File: config.mk
export PLATFORM = asap7
export DESIGN_NAME = aud_ctrl_fsm
export DESIGN_NICKNAME = d
export VERILOG_FILES = /design/src/rtl/aud_ctrl_fsm.sv
export SDC_FILE = /design/constraint.sdc
export NUM_CORES = 1
export LEC_CHECK = 0
export BUFFER_PORTS_ARGS = -buffer_cell BUFx2_ASAP7_75t_R
export CAP_MARGIN = 20
export CORE_ASPECT_RATIO = 0.5
export CORE_MARGIN = 1.5
export CORE_UTILIZATION = 55
export CORNER = WC
export DETAILED_ROUTE_END_ITERATION = 6
export GPL_TIMING_DRIVEN = 0
export PLACE_DENSITY = 0.75
export SYNTH_ARGS = -nofsm -noshare
export SYNTH_HDL_FRONTEND = slang
export SYNTH_SLANG_ARGS = --single-unit
File: constraint.sdc
# times in ps, capacitances in fF
create_clock -name i_clk -period 1070 [get_ports i_clk]
set_clock_uncertainty 5 [all_clocks]
set_input_delay 214 -clock i_clk [delete_from_list [all_inputs] [get_ports i_clk]]
set_output_delay 214 -clock i_clk [all_outputs]
set_load 5 [all_outputs]
File: src/rtl/aud_ctrl_fsm.sv
// Record/play control FSM for the WM8731 audio path: divides SRAM into equal slots, tracks each
// slot's recorded length, and issues one-cycle command pulses to codec init, recorder and DSP.
module aud_ctrl_fsm #(
    parameter int ADDR_W     = 20,
    parameter int N_SLOTS    = 4,
    parameter int INIT_PULSE = 2,
    localparam int SW        = (N_SLOTS > 1) ? $clog2(N_SLOTS) : 1
) (
    input  logic              i_clk,
    input  logic              i_rst,
    input  logic              i_key_rec,
    input  logic              i_key_play,
    input  logic              i_key_stop,
    input  logic [SW-1:0]     i_slot,
    input  logic              i_loop,
    input  logic              i_i2c_done,
    input  logic [ADDR_W-1:0] i_rec_addr,
    input  logic [ADDR_W-1:0] i_play_addr,
    output logic              o_i2c_start,
    output logic              o_rec_start,
    output logic              o_rec_pause,
    output logic              o_rec_stop,
    output logic              o_dsp_start,
    output logic              o_dsp_pause,
    output logic              o_dsp_stop,
    output logic              o_sram_wr,
    output logic [ADDR_W-1:0] o_slot_base,
    output logic [ADDR_W-1:0] o_slot_end,
    output logic [2:0]        o_state
);

    typedef enum logic [2:0] {
        INIT  = 3'd0,
        IDLE  = 3'd1,
        RECD  = 3'd2,
        RECDP = 3'd3,
        PLAY  = 3'd4,
        PLAYP = 3'd5,
        WREL  = 3'd6
    } state_t;

    localparam int LOG_N  = $clog2(N_SLOTS);
    localparam int SLOT_W = ADDR_W - LOG_N;
    localparam int NE     = 2 ** SW;
    localparam int CW     = $clog2(INIT_PULSE + 2);
    localparam logic [ADDR_W:0] SLOT_LEN = (ADDR_W + 1)'(1) << SLOT_W;

    localparam int C_REC_START = 0;
    localparam int C_REC_PAUSE = 1;
    localparam int C_REC_STOP  = 2;
    localparam int C_DSP_START = 3;
    localparam int C_DSP_PAUSE = 4;
    localparam int C_DSP_STOP  = 5;

    // Slot ends are held one bit wider so a full last slot is distinguishable from its empty base.
    function automatic logic [ADDR_W:0] base_of(input logic [SW-1:0] s);
        logic [ADDR_W:0] b;
        b = '0;
        if (N_SLOTS > 1) b = (ADDR_W + 1)'(s) << SLOT_W;
        return b;
    endfunction

    state_t          state_q, state_d;
    state_t          nxt_q, nxt_d;
    logic [SW-1:0]   slot_q, slot_d;
    logic [ADDR_W:0] slot_end_q [NE];
    logic            restart_q, restart_d;
    logic [CW-1:0]   cnt_q, cnt_d;
    logic            i2c_start_q, i2c_start_d;
    logic [5:0]      cmd_q, cmd_d;
    logic            sram_wr_q, sram_wr_d;

    logic            end_we;
    logic [SW-1:0]   end_idx;
    logic [ADDR_W:0] end_val;

    logic [ADDR_W:0] cur_base, cur_end, sel_base, sel_end, rec_ext, play_ext;
    logic            rec_k, play_k, stop_k;

    assign cur_base = base_of(slot_q);
    assign cur_end  = slot_end_q[slot_q];
    assign sel_base = base_of(i_slot);
    assign sel_end  = slot_end_q[i_slot];
    assign rec_ext  = {1'b0, i_rec_addr};
    assign play_ext = {1'b0, i_play_addr};

    // stop > rec > play when several keys are down together
    assign stop_k = i_key_stop;
    assign rec_k  = i_key_rec & ~i_key_stop;
    assign play_k = i_key_play & ~i_key_stop & ~i_key_rec;

    always_comb begin
        state_d     = state_q;
        nxt_d       = nxt_q;
        slot_d      = slot_q;
        restart_d   = 1'b0;
        cnt_d       = cnt_q;
        i2c_start_d = 1'b0;
        cmd_d       = '0;
        end_we      = 1'b0;
        end_idx     = slot_q;
        end_val     = cur_end;

        unique case (state_q)
            INIT: begin
                if (cnt_q != CW'(INIT_PULSE)) cnt_d = cnt_q + 1'b1;
                i2c_start_d = (cnt_d < CW'(INIT_PULSE));
                if (i_i2c_done) begin
                    state_d     = IDLE;
                    i2c_start_d = 1'b0;
                end
            end
            IDLE: begin
                slot_d = i_slot;
                if (rec_k) begin
                    end_we  = 1'b1;
                    end_idx = i_slot;
                    end_val = sel_base;
                    nxt_d   = RECD;
                    state_d = WREL;
                end else if (play_k && (sel_end != sel_base)) begin
                    nxt_d   = PLAY;
                    state_d = WREL;
                end
            end
            RECD: begin
                end_we  = 1'b1;
                end_val = rec_ext + 1'b1;
                if (rec_ext >= cur_base + SLOT_LEN - 1'b1) begin
                    end_val           = cur_base + SLOT_LEN;
                    cmd_d[C_REC_STOP] = 1'b1;
                    state_d           = IDLE;
                end else if (stop_k) begin
                    cmd_d[C_REC_STOP] = 1'b1;
                    state_d           = IDLE;
                end else if (rec_k) begin
                    nxt_d   = RECDP;
                    state_d = WREL;
                end
            end
            RECDP: begin
                if (stop_k) begin
                    cmd_d[C_REC_STOP] = 1'b1;
                    state_d           = IDLE;
                end else if (rec_k) begin
                    nxt_d   = RECD;
                    state_d = WREL;
                end
            end
            PLAY: begin
                // restart_q marks the cycle after a loop-wrap stop, where the DSP is restarted
                if (restart_q) begin
                    if (stop_k) state_d = IDLE;
                    else cmd_d[C_DSP_START] = 1'b1;
                end else if (stop_k || (play_ext >= cur_end)) begin
                    cmd_d[C_DSP_STOP] = 1'b1;
                    if (!stop_k && i_loop) restart_d = 1'b1;
                    else state_d = IDLE;
                end else if (play_k) begin
                    nxt_d   = PLAYP;
                    state_d = WREL;
                end
            end
            PLAYP: begin
                if (stop_k) begin
                    cmd_d[C_DSP_STOP] = 1'b1;
                    state_d           = IDLE;
                end else if (play_k) begin
                    nxt_d   = PLAY;
                    state_d = WREL;
                end
            end
            WREL: begin
                if (stop_k) begin
                    state_d = IDLE;
                end else if (!i_key_rec && !i_key_play) begin
                    state_d = nxt_q;
                    unique case (nxt_q)
                        RECD:    cmd_d[C_REC_START] = 1'b1;
                        RECDP:   cmd_d[C_REC_PAUSE] = 1'b1;
                        PLAY:    cmd_d[C_DSP_START] = 1'b1;
                        PLAYP:   cmd_d[C_DSP_PAUSE] = 1'b1;
                        default: state_d = IDLE;
                    endcase
                end
            end
            default: state_d = INIT;
        endcase

        sram_wr_d = (state_d == RECD) || (state_d == RECDP);
    end

    always_ff @(posedge i_clk) begin
        if (i_rst) begin
            state_q     <= INIT;
            nxt_q       <= IDLE;
            slot_q      <= '0;
            restart_q   <= 1'b0;
            cnt_q       <= '0;
            i2c_start_q <= 1'b1;
            cmd_q       <= '0;
            sram_wr_q   <= 1'b0;
            for (int k = 0; k < NE; k++) slot_end_q[k] <= base_of(SW'(k));
        end else begin
            state_q     <= state_d;
            nxt_q       <= nxt_d;
            slot_q      <= slot_d;
            restart_q   <= restart_d;
            cnt_q       <= cnt_d;
            i2c_start_q <= i2c_start_d;
            cmd_q       <= cmd_d;
            sram_wr_q   <= sram_wr_d;
            if (end_we) slot_end_q[end_idx] <= end_val;
        end
    end

    assign o_i2c_start = i2c_start_q;
    assign o_rec_start = cmd_q[C_REC_START];
    assign o_rec_pause = cmd_q[C_REC_PAUSE];
    assign o_rec_stop  = cmd_q[C_REC_STOP];
    assign o_dsp_start = cmd_q[C_DSP_START];
    assign o_dsp_pause = cmd_q[C_DSP_PAUSE];
    assign o_dsp_stop  = cmd_q[C_DSP_STOP];
    assign o_sram_wr   = sram_wr_q;
    assign o_slot_base = cur_base[ADDR_W-1:0];
    assign o_slot_end  = cur_end[ADDR_W-1:0];
    assign o_state     = state_q;

endmodule

File: asap7_excerpts/config.mk
# From asap7/config.mk (excerpt)
# The design's config.mk overrides what is set with ?=.
export DONT_USE_CELLS          = *x1p*_ASAP7* *xp*_ASAP7*
export DONT_USE_CELLS          += SDF* ICG*
export PLACE_DENSITY ?= 0.60
export MIN_ROUTING_LAYER       ?= M2
export MIN_CLK_ROUTING_LAYER   ?= M4
export MAX_ROUTING_LAYER       ?= M7
File: asap7_excerpts/tech.lef
# From asap7/lef/asap7_tech_1x_201209.lef (excerpt)
LAYER M1
  TYPE ROUTING ;
  DIRECTION VERTICAL ;
  PITCH 0.036 ;
  WIDTH 0.018 ;
END M1
LAYER M2
  TYPE ROUTING ;
  DIRECTION HORIZONTAL ;
  WIDTH 0.018 ;
  PITCH 0.045 0.036 ;
END M2
LAYER M3
  TYPE ROUTING ;
  DIRECTION VERTICAL ;
  PITCH 0.036 ;
  WIDTH 0.018 ;
END M3
LAYER M4
  TYPE ROUTING ;
  DIRECTION HORIZONTAL ;
  PITCH 0.048 ;
  WIDTH 0.024 ;
END M4
LAYER M5
  TYPE ROUTING ;
  DIRECTION VERTICAL ;
  PITCH 0.048 ;
  WIDTH 0.024 ;
END M5
LAYER M6
  TYPE ROUTING ;
  DIRECTION HORIZONTAL ;
  PITCH 0.064 ;
  WIDTH 0.032 ;
END M6
LAYER M7
  TYPE ROUTING ;
  DIRECTION VERTICAL ;
  PITCH 0.064 ;
  WIDTH 0.032 ;
  TYPE ROUTING ;
  DIRECTION VERTICAL ;
END M7
# From asap7/lef/asap7sc7p5t_28_R_1x_220121a.lef (excerpt)
SITE asap7sc7p5t
  CLASS CORE ;
  SIZE 0.054 BY 0.270 ;
END asap7sc7p5t
File: asap7_excerpts/setRC.tcl
# From asap7/setRC.tcl (excerpt)
# kohm/um and fF/um, for estimates until the routed wires are extracted.
set_layer_rc -layer M2 -resistance 4.62311E-02 -capacitance 1.84542E-01
set_layer_rc -layer M3 -resistance 3.63251E-02 -capacitance 1.53955E-01
set_layer_rc -layer M4 -resistance 2.03083E-02 -capacitance 1.89434E-01
set_layer_rc -layer M5 -resistance 1.93005E-02 -capacitance 1.71593E-01
set_layer_rc -layer M6 -resistance 1.18619E-02 -capacitance 1.76146E-01
set_layer_rc -layer M7 -resistance 1.25311E-02 -capacitance 1.47030E-01
set_wire_rc -signal -resistance 3.23151E-02 -capacitance 1.73323E-01
set_wire_rc -clock -resistance 5.13971E-02 -capacitance 1.44549E-01
File: asap7_excerpts/cells.lib
/* An excerpt, not the whole library; the values are those that the flow read. Cells: for some kinds
   of gate, the type with the most total area after synthesis. Some cells of the worst setup path
   after layout are included. Some of that path's arcs have their delay table, in full. The other
   tables are samples, cut to their first index points. All files have the units and conditions of
   the first. Other cells, attributes and tables are omitted. */
/* asap7/lib/NLDM/asap7sc7p5t_OA_RVT_SS_nldm_211120.lib.gz */
library (asap7sc7p5t_OA_RVT_SS_nldm_211120) {
  delay_model : table_lookup;
  capacitive_load_unit (1,ff);
  leakage_power_unit : "1pW";
  time_unit : "1ps";
  voltage_unit : "1V";
  nom_temperature : 100;
  nom_voltage : 0.63;
  operating_conditions (PVT_0P63V_100C) {
    process : 1;
    temperature : 100;
    voltage : 0.63;
  }
  power_lut_template (power_template_7x7_x1) {
    variable_1 : input_transition_time;
    variable_2 : total_output_net_capacitance;
  }
  cell (OAI21x1_ASAP7_75t_R) {
    area : 0.11664;
    leakage_power () {
      value : 1909.21;
    }
    pin (Y) {
      direction : output;
      function : "(!A1 * !A2) + (!B)";
      max_capacitance : 46.08;
      internal_power () {
        related_pin : "B";
        when : "(!A1 * A2)";
        rise_power (power_template_7x7_x1) {
          index_1 ("5, 10");
          index_2 ("0.72, 1.44");
          values ( \
            "0.260313, 0.26357", \
            "0.255686, 0.258936" \
          );
        }
      }
    }
    pin (A1) {
      direction : input;
      capacitance : 1.02824;
    }
    pin (A2) {
      direction : input;
      capacitance : 0.874367;
    }
    pin (B) {
      direction : input;
      capacitance : 1.16756;
    }
  }
}
/* asap7/lib/NLDM/asap7sc7p5t_SEQ_RVT_SS_nldm_220123.lib */
library (asap7sc7p5t_SEQ_RVT_SS_nldm_220123) {
  power_lut_template (passive_power_template_7x1) {
    variable_1 : input_transition_time;
  }
  cell (DFFHQNx1_ASAP7_75t_R) {
    area : 0.2916;
    leakage_power () {
      value : 3148.24;
    }
    pin (QN) {
      direction : output;
      function : "IQN";
      max_capacitance : 46.08;
    }
    pin (CLK) {
      direction : input;
      capacitance : 0.446638;
      internal_power () {
        when : "(!D * !QN)";
        fall_power (passive_power_template_7x1) {
          index_1 ("5, 10");
          values ( \
            "0.451302, 0.449199" \
          );
        }
      }
    }
    pin (D) {
      direction : input;
      capacitance : 0.524726;
    }
    ff (IQN,IQNN) {
      clocked_on : "CLK";
      next_state : "!D";
    }
  }
}
/* asap7/lib/NLDM/asap7sc7p5t_SIMPLE_RVT_SS_nldm_211120.lib.gz */
library (asap7sc7p5t_SIMPLE_RVT_SS_nldm_211120) {
  lu_table_template (delay_template_7x7_x1) {
    variable_1 : input_net_transition;
    variable_2 : total_output_net_capacitance;
  }
  cell (AND2x2_ASAP7_75t_R) {
    area : 0.08748;
    pin (Y) {
      direction : output;
      function : "(A * B)";
      max_capacitance : 92.16;
      timing () {
        related_pin : "A";
        timing_sense : positive_unate;
        timing_type : combinational;
        cell_fall (delay_template_7x7_x1) {
          index_1 ("5, 10, 20, 40, 80, 160, 320");
          index_2 ("1.44, 2.88, 5.76, 11.52, 23.04, 46.08, 92.16");
          values ( \
            "29.7527, 34.4868, 42.5076, 57.0719, 85.2622, 141.189, 252.828", \
            "31.3607, 36.1011, 44.1189, 58.6922, 86.8876, 142.822, 254.451", \
            "34.9035, 39.6551, 47.6741, 62.2518, 90.4581, 146.419, 258.05", \
            "42.3114, 47.0452, 55.0957, 69.66, 97.8873, 153.835, 265.47", \
            "54.4402, 59.4088, 67.629, 82.23, 110.448, 166.352, 277.993", \
            "70.7507, 76.2048, 84.874, 99.809, 128.063, 183.918, 295.538", \
            "92.7815, 98.9218, 108.398, 123.932, 152.463, 208.434, 320.044" \
          );
        }
      }
    }
    pin (A) {
      direction : input;
      capacitance : 0.447496;
    }
    pin (B) {
      direction : input;
      capacitance : 0.490388;
    }
  }
  cell (OR3x1_ASAP7_75t_R) {
    area : 0.08748;
    leakage_power () {
      value : 1201.74;
    }
    pin (Y) {
      direction : output;
      function : "(A) + (B) + (C)";
      max_capacitance : 46.08;
      timing () {
        related_pin : "C";
        timing_sense : positive_unate;
        timing_type : combinational;
        cell_rise (delay_template_7x7_x1) {
          index_1 ("5, 10, 20, 40, 80, 160, 320");
          index_2 ("0.72, 1.44, 2.88, 5.76, 11.52, 23.04, 46.08");
          values ( \
            "20.3787, 25.3569, 34.8384, 53.416, 90.3071, 163.919, 311.033", \
            "22.3247, 27.2784, 36.7692, 55.3506, 92.2447, 165.881, 312.98", \
            "25.8415, 30.7887, 40.28, 58.8839, 95.7981, 169.427, 316.541", \
            "31.9927, 36.9696, 46.4907, 65.1122, 102.049, 175.694, 322.813", \
            "40.4234, 45.4454, 54.9813, 73.7287, 110.695, 184.344, 331.441", \
            "51.9937, 57.2355, 66.8138, 85.4627, 122.404, 196.219, 343.371", \
            "67.084, 72.8118, 82.5984, 101.134, 138.098, 211.882, 359.214" \
          );
        }
      }
    }
    pin (A) {
      direction : input;
      capacitance : 0.549179;
    }
    pin (B) {
      direction : input;
      capacitance : 0.510903;
    }
    pin (C) {
      direction : input;
      capacitance : 0.511424;
    }
  }
  cell (XNOR2x2_ASAP7_75t_R) {
    area : 0.16038;
    leakage_power () {
      value : 3279.96;
    }
    pin (Y) {
      direction : output;
      function : "(A * B) + (!A * !B)";
      max_capacitance : 92.16;
    }
    pin (A) {
      direction : input;
      capacitance : 0.902191;
    }
    pin (B) {
      direction : input;
      capacitance : 0.858791;
    }
  }
}
### The excerpt's cells in the synthesized netlist

Instances and area
* DFFHQNx1: number 105, area 30.618 µm²
* OAI21x1: number 70, area 8.165 µm²
* OR3x1: number 69, area 6.036 µm²
* XNOR2x2: number 29, area 4.651 µm²
* AND2x2: number 34, area 2.974 µm²
* other types (40): number 529, area 48.610 µm²
* total: number 836, area 101.054 µm²

### Slew, load and delay along the final worst setup path

Loads are pin plus wire capacitance. Wire resistance can move a delay away from a plain table lookup.

* kind: in2reg
* input arrival: 214.0 ps

Arc by arc
* BUFx2: pins A -> Y, transitions rise -> rise, wire delay to the input 0.0 ps, input transition 0.1 ps, fanout 6, output load 4.31 fF, arc delay 32.5 ps
* AND5x1: pins A -> Y, transitions rise -> rise, wire delay to the input 0.1 ps, input transition 37.5 ps, fanout 5, output load 3.07 fF, arc delay 74.6 ps
* AND5x1: pins D -> Y, transitions rise -> rise, wire delay to the input 0.2 ps, input transition 57.8 ps, fanout 4, output load 3.02 fF, arc delay 82.5 ps
* AND4x1: pins D -> Y, transitions rise -> rise, wire delay to the input 0.4 ps, input transition 57.4 ps, fanout 4, output load 5.69 fF, arc delay 87.4 ps
* MAJx2: pins C -> Y, transitions rise -> rise, wire delay to the input 3.1 ps, input transition 95.6 ps, fanout 2, output load 1.27 fF, arc delay 53.0 ps
* OA21x2: pins A2 -> Y, transitions rise -> rise, wire delay to the input 0.1 ps, input transition 19.9 ps, fanout 2, output load 1.27 fF, arc delay 33.7 ps
* OR3x1: pins C -> Y, transitions rise -> rise, wire delay to the input 0.1 ps, input transition 17.7 ps, fanout 1, output load 2.24 fF, arc delay 35.1 ps
* BUFx2: pins A -> Y, transitions rise -> rise, wire delay to the input 0.5 ps, input transition 38.4 ps, fanout 10, output load 5.50 fF, arc delay 49.7 ps
* BUFx2: pins A -> Y, transitions rise -> rise, wire delay to the input 1.1 ps, input transition 46.4 ps, fanout 10, output load 6.27 fF, arc delay 54.7 ps
* NOR2x1: pins A -> Y, transitions rise -> fall, wire delay to the input 0.8 ps, input transition 52.0 ps, fanout 4, output load 3.79 fF, arc delay 44.1 ps
* AND2x2: pins A -> Y, transitions fall -> fall, wire delay to the input 1.1 ps, input transition 53.2 ps, fanout 1, output load 0.60 fF, arc delay 43.5 ps
* AO21x1: pins B -> Y, transitions fall -> fall, wire delay to the input 0.0 ps, input transition 13.1 ps, fanout 1, output load 0.57 fF, arc delay 32.3 ps

* arrival: 844.7 ps
* required time: 1162.5 ps
* path slack: 317.8 ps

==> impl_metrics.env <==
export IMPL_initial_core_util_pct=55.9
export IMPL_reg2reg_to="o_sram_wr"
export IMPL_overflow=0
export IMPL_finalSetupTns_ps=0
export IMPL_endpoint_kind="register"
export IMPL_cp_num_buf_inv=3
export IMPL_crit_type="primary input to register"
export IMPL_ys_warn_count=1
export IMPL_slew_headroom_pct=62.6
export IMPL_ctsResizeCount=0
export IMPL_power_switching_w=0.0000858
export IMPL_path_clk_slew_ps=52
export IMPL_ys_types=45
export IMPL_n_antenna_cell=0
export IMPL_avgRoutedWirePerCell_microns=2.50
export IMPL_p_int_w=0.000152
export IMPL_final_common_cell="BUFx2"
export IMPL_rr_worst_depth=13
export IMPL_arrival_ps=845
export IMPL_synthCells=836
export IMPL_pwr_share_comb_pct=36.5
export IMPL_critPathMaxStageDelay_ps=87
export IMPL_coreArea_sq_um=181
export IMPL_ys_seq_elements=105
export IMPL_tritoncts="done"
export IMPL_crit_path_start_kind="primary input"
export IMPL_drc=0
export IMPL_cp_data_required_time_ps=1162
export IMPL_htree_levels=3
export IMPL_netlist_area_sq_um=101
export IMPL_num_rows=35
export IMPL_drv_cap=0
export IMPL_drt_initial_drc_count=149
export IMPL_whs_ps=78.4
export IMPL_most_common_layout_cells="BUFx2 (142), DFFHQNx1 (105), INVx1 (90)"
export IMPL_crit_chain="BUFx2 > AND5x1 > AND5x1 > AND4x1 > MAJx2 > OA21x2 > OR3x1 > BUFx2 > BUFx2 > NOR2x1 > AND2x2 > AO21x1"
export IMPL_powerDensity_nw_per_um2=2140
export IMPL_via_per_inst=7.99
export IMPL_ctsHoldBuffers=0
export IMPL_clock_power_share_pct=22.2
export IMPL_tightest_slew_ps=120
export IMPL_hold_class="register to register"
export IMPL_numCtsBuffers=9
export IMPL_regToRegSetupSlack_ps=336
export IMPL_dr_pass1_iters=4
export IMPL_globalplace_congestion=0.624
export IMPL_postCtsSetupRepairBufs=0
export IMPL_setup_viol=0
export IMPL_drive_gt1_share_pct=38.7
export IMPL_clock_latency_ps=106
export IMPL_final_nets=993
export IMPL_dp_cells=1003
export IMPL_fin_crit_sh_pct=70.3
export IMPL_syn_avg_cell_area_sq_um=0.121
export IMPL_p_seq_share_pct=41.3
export IMPL_grt_pass1_wl_mm=3.82
export IMPL_num_vias=8144
export IMPL_switching_share_pct=35.8
export IMPL_clock_path_buffers=2
export IMPL_hp_start="slot_end_q[3][13]"
export IMPL_synth_seq_area_share_pct=30.3
export IMPL_holdPathEnd="slot_end_q[3][13]"
export IMPL_ant_nets=0
export IMPL_slew_viol_final=0
export IMPL_fp_dieArea_sq_um=279
export IMPL_crit_family="simple AND/OR/NAND/NOR gates"
export IMPL_rsz0062_at_grt="no"
export IMPL_whs_path_depth=1
export IMPL_path_common_cell="BUFx2"
export IMPL_finalHoldViolCount=0
export IMPL_port_buffers=80
export IMPL_p_leak_nw=1550
export IMPL_grt_max_degree=21
export IMPL_ir_drop_uv=748
export IMPL_ioPinCount=100
export IMPL_period_needed_ps=752
export IMPL_clkSinkCount=105
export IMPL_grt_pass1_vias=7088
export IMPL_die_x_microns=22.2
export IMPL_status="finished, final reports clean"
export IMPL_synthToLayoutAreaGrowth_pct=11.1
export IMPL_grtUsageTotal_pct=10.8
export IMPL_dpl_hpwl_mm=2.04
export IMPL_stdcell_count=1019
export IMPL_worst_path_max_delay_cell="AND4x1"
export IMPL_die_y_microns=12.6
export IMPL_cts_root_buf="BUFx4"
export IMPL_cp_max_fo=10
export IMPL_routed_wl_mm=2.55
export IMPL_fmaxAchievable_mhz=1330
## registers in the layout (all words and copies together) (netlist names), named ones only
signal and cells:
o_sram_wr 1, slot_q 2, cnt_q 2, nxt_q 3, restart_q 1, o_state 3, slot_end_q 84, cmd_q 6
o_i2c_start 1
## cell families (layout without fill, tap and decap cells)
family | Yosys count | in the layout | synth area share [%]
other | 1 | 18 | 0.0433
XOR/XNOR | 35 | 35 | 5.57
AND/OR/NAND/NOR | 300 | 300 | 27.2
buffers and inverters | 170 | 266 | 10.8
AO/OA/AOI/OAI | 221 | 221 | 25.6
flip-flops | 105 | 105 | 30.3
adder cells (fa/ha/maj) | 4 | 4 | 0.519
## synth_stat cells (all sizes together)
cell type	number	area [sq um]
NAND2	50	4.43
INV	92	4.05
AND5	13	1.52
AOI211	3	0.525
OR2	37	3.24
AO22	3	0.394
AO221	1	0.146
AO21	37	3.24
OA221	2	0.467
OA31	3	0.656
OR5	4	0.467
OA33	2	0.292
AND3	28	2.45
AND2	35	3.12
AOI22	2	0.292
AO32	8	0.933
NOR3	2	0.321
AO31	1	0.233
TIELO	1	0.0437
AO211	3	0.700
OAI21	70	8.16
AOI21	14	1.63
XOR2	5	0.802
NAND3	1	0.160
OA211	42	4.90
BUF	78	6.85
AND4	19	1.94
OR3	69	6.04
OR4	8	0.816
MAJ	4	0.525
OA21	26	2.65
DFFHQN	105	30.6
AO33	1	0.146
NOR2	34	2.97
AOI221	1	0.204
OAI22	2	0.292
XNOR2	30	4.83
## stage by stage
step / instance area, sq um / power [W] / util [%] / setup WS, ps
final: 112 / 0.000240 / 62.1 / 318
after global routing: 112 / 0.000246 / 62.1 / 294
after CTS: 112 / 0.000239 / 62.1 / 316
after detailed placement: 110 / 0.000190 / 60.7 / 210
after global placement: 110 / 0.000189 / 60.7 / 210
after floorplan: 102 / 0.000173 / - / 333
## area by class of cell
class,instances,area [sq um]
tie cells,18,0.787
fillers,967,68.4
clock buffers,10,1.04
inverters,92,4.05
well taps,70,2.04
clock inverters,6,1.55
multi-input cells,560,59.5
repair buffers,80,5.83
plain buffers,78,6.85
flip-flops and latches,105,30.6
## layer usage
metal  vias up  share of wire (%)  global-route usage (%)  wire length [microns]
M1        3059                  -                       -                      -
M2        4221                 38                    27.2                    960
M3         773                 44                    19.4                   1110
M4          89                 16                    3.75                    399
M5           2                3.0                    2.35                     77
M6           0                  0                       0                      0
M7           -                  0                       0                      0
## worst max-delay path by stage
stage / startpoint / to / slack [ps] / cells past startpoint
detailed placement: i_rec_addr[0] / slot_end_q[3][16] / 210 / 12
finish: i_rec_addr[0] / slot_end_q[3][16] / 318 / 12
CTS: i_rec_addr[0] / slot_end_q[3][16] / 316 / 12
global placement: i_rec_addr[0] / slot_end_q[3][16] / 210 / 12
floorplan: i_rec_addr[4] / slot_end_q[3][11] / 333 / 11
global route: i_rec_addr[0] / slot_end_q[3][16] / 294 / 12
## worst reg2reg max path, stage delays in order, from the launching register on
cell      delay, ps
DFFHQNx1         86
BUFx4f           43
INVx2            32
BUFx2            53
OA211x2          68
NOR2x1           48
XNOR2x2          69
OR4x1            50
OR5x1            64
OA211x2          58
BUFx6f           33
OA211x2          51
OA211x2          49
BUFx3            28
## power groups by stage
stage / Combinational [W] / Clock, W / Sequential (W)
finish: 0.0000875 / 0.0000531 / 0.0000991
global route: 0.0000907 / 0.0000560 / 0.0000993
CTS: 0.0000869 / 0.0000532 / 0.0000991
detailed placement: 0.0000867 / 0 / 0.000103
global placement: 0.0000858 / 0 / 0.000103
floorplan: 0.0000704 / 0 / 0.000103
Note: power is estimated with default switching activity, not from simulation.
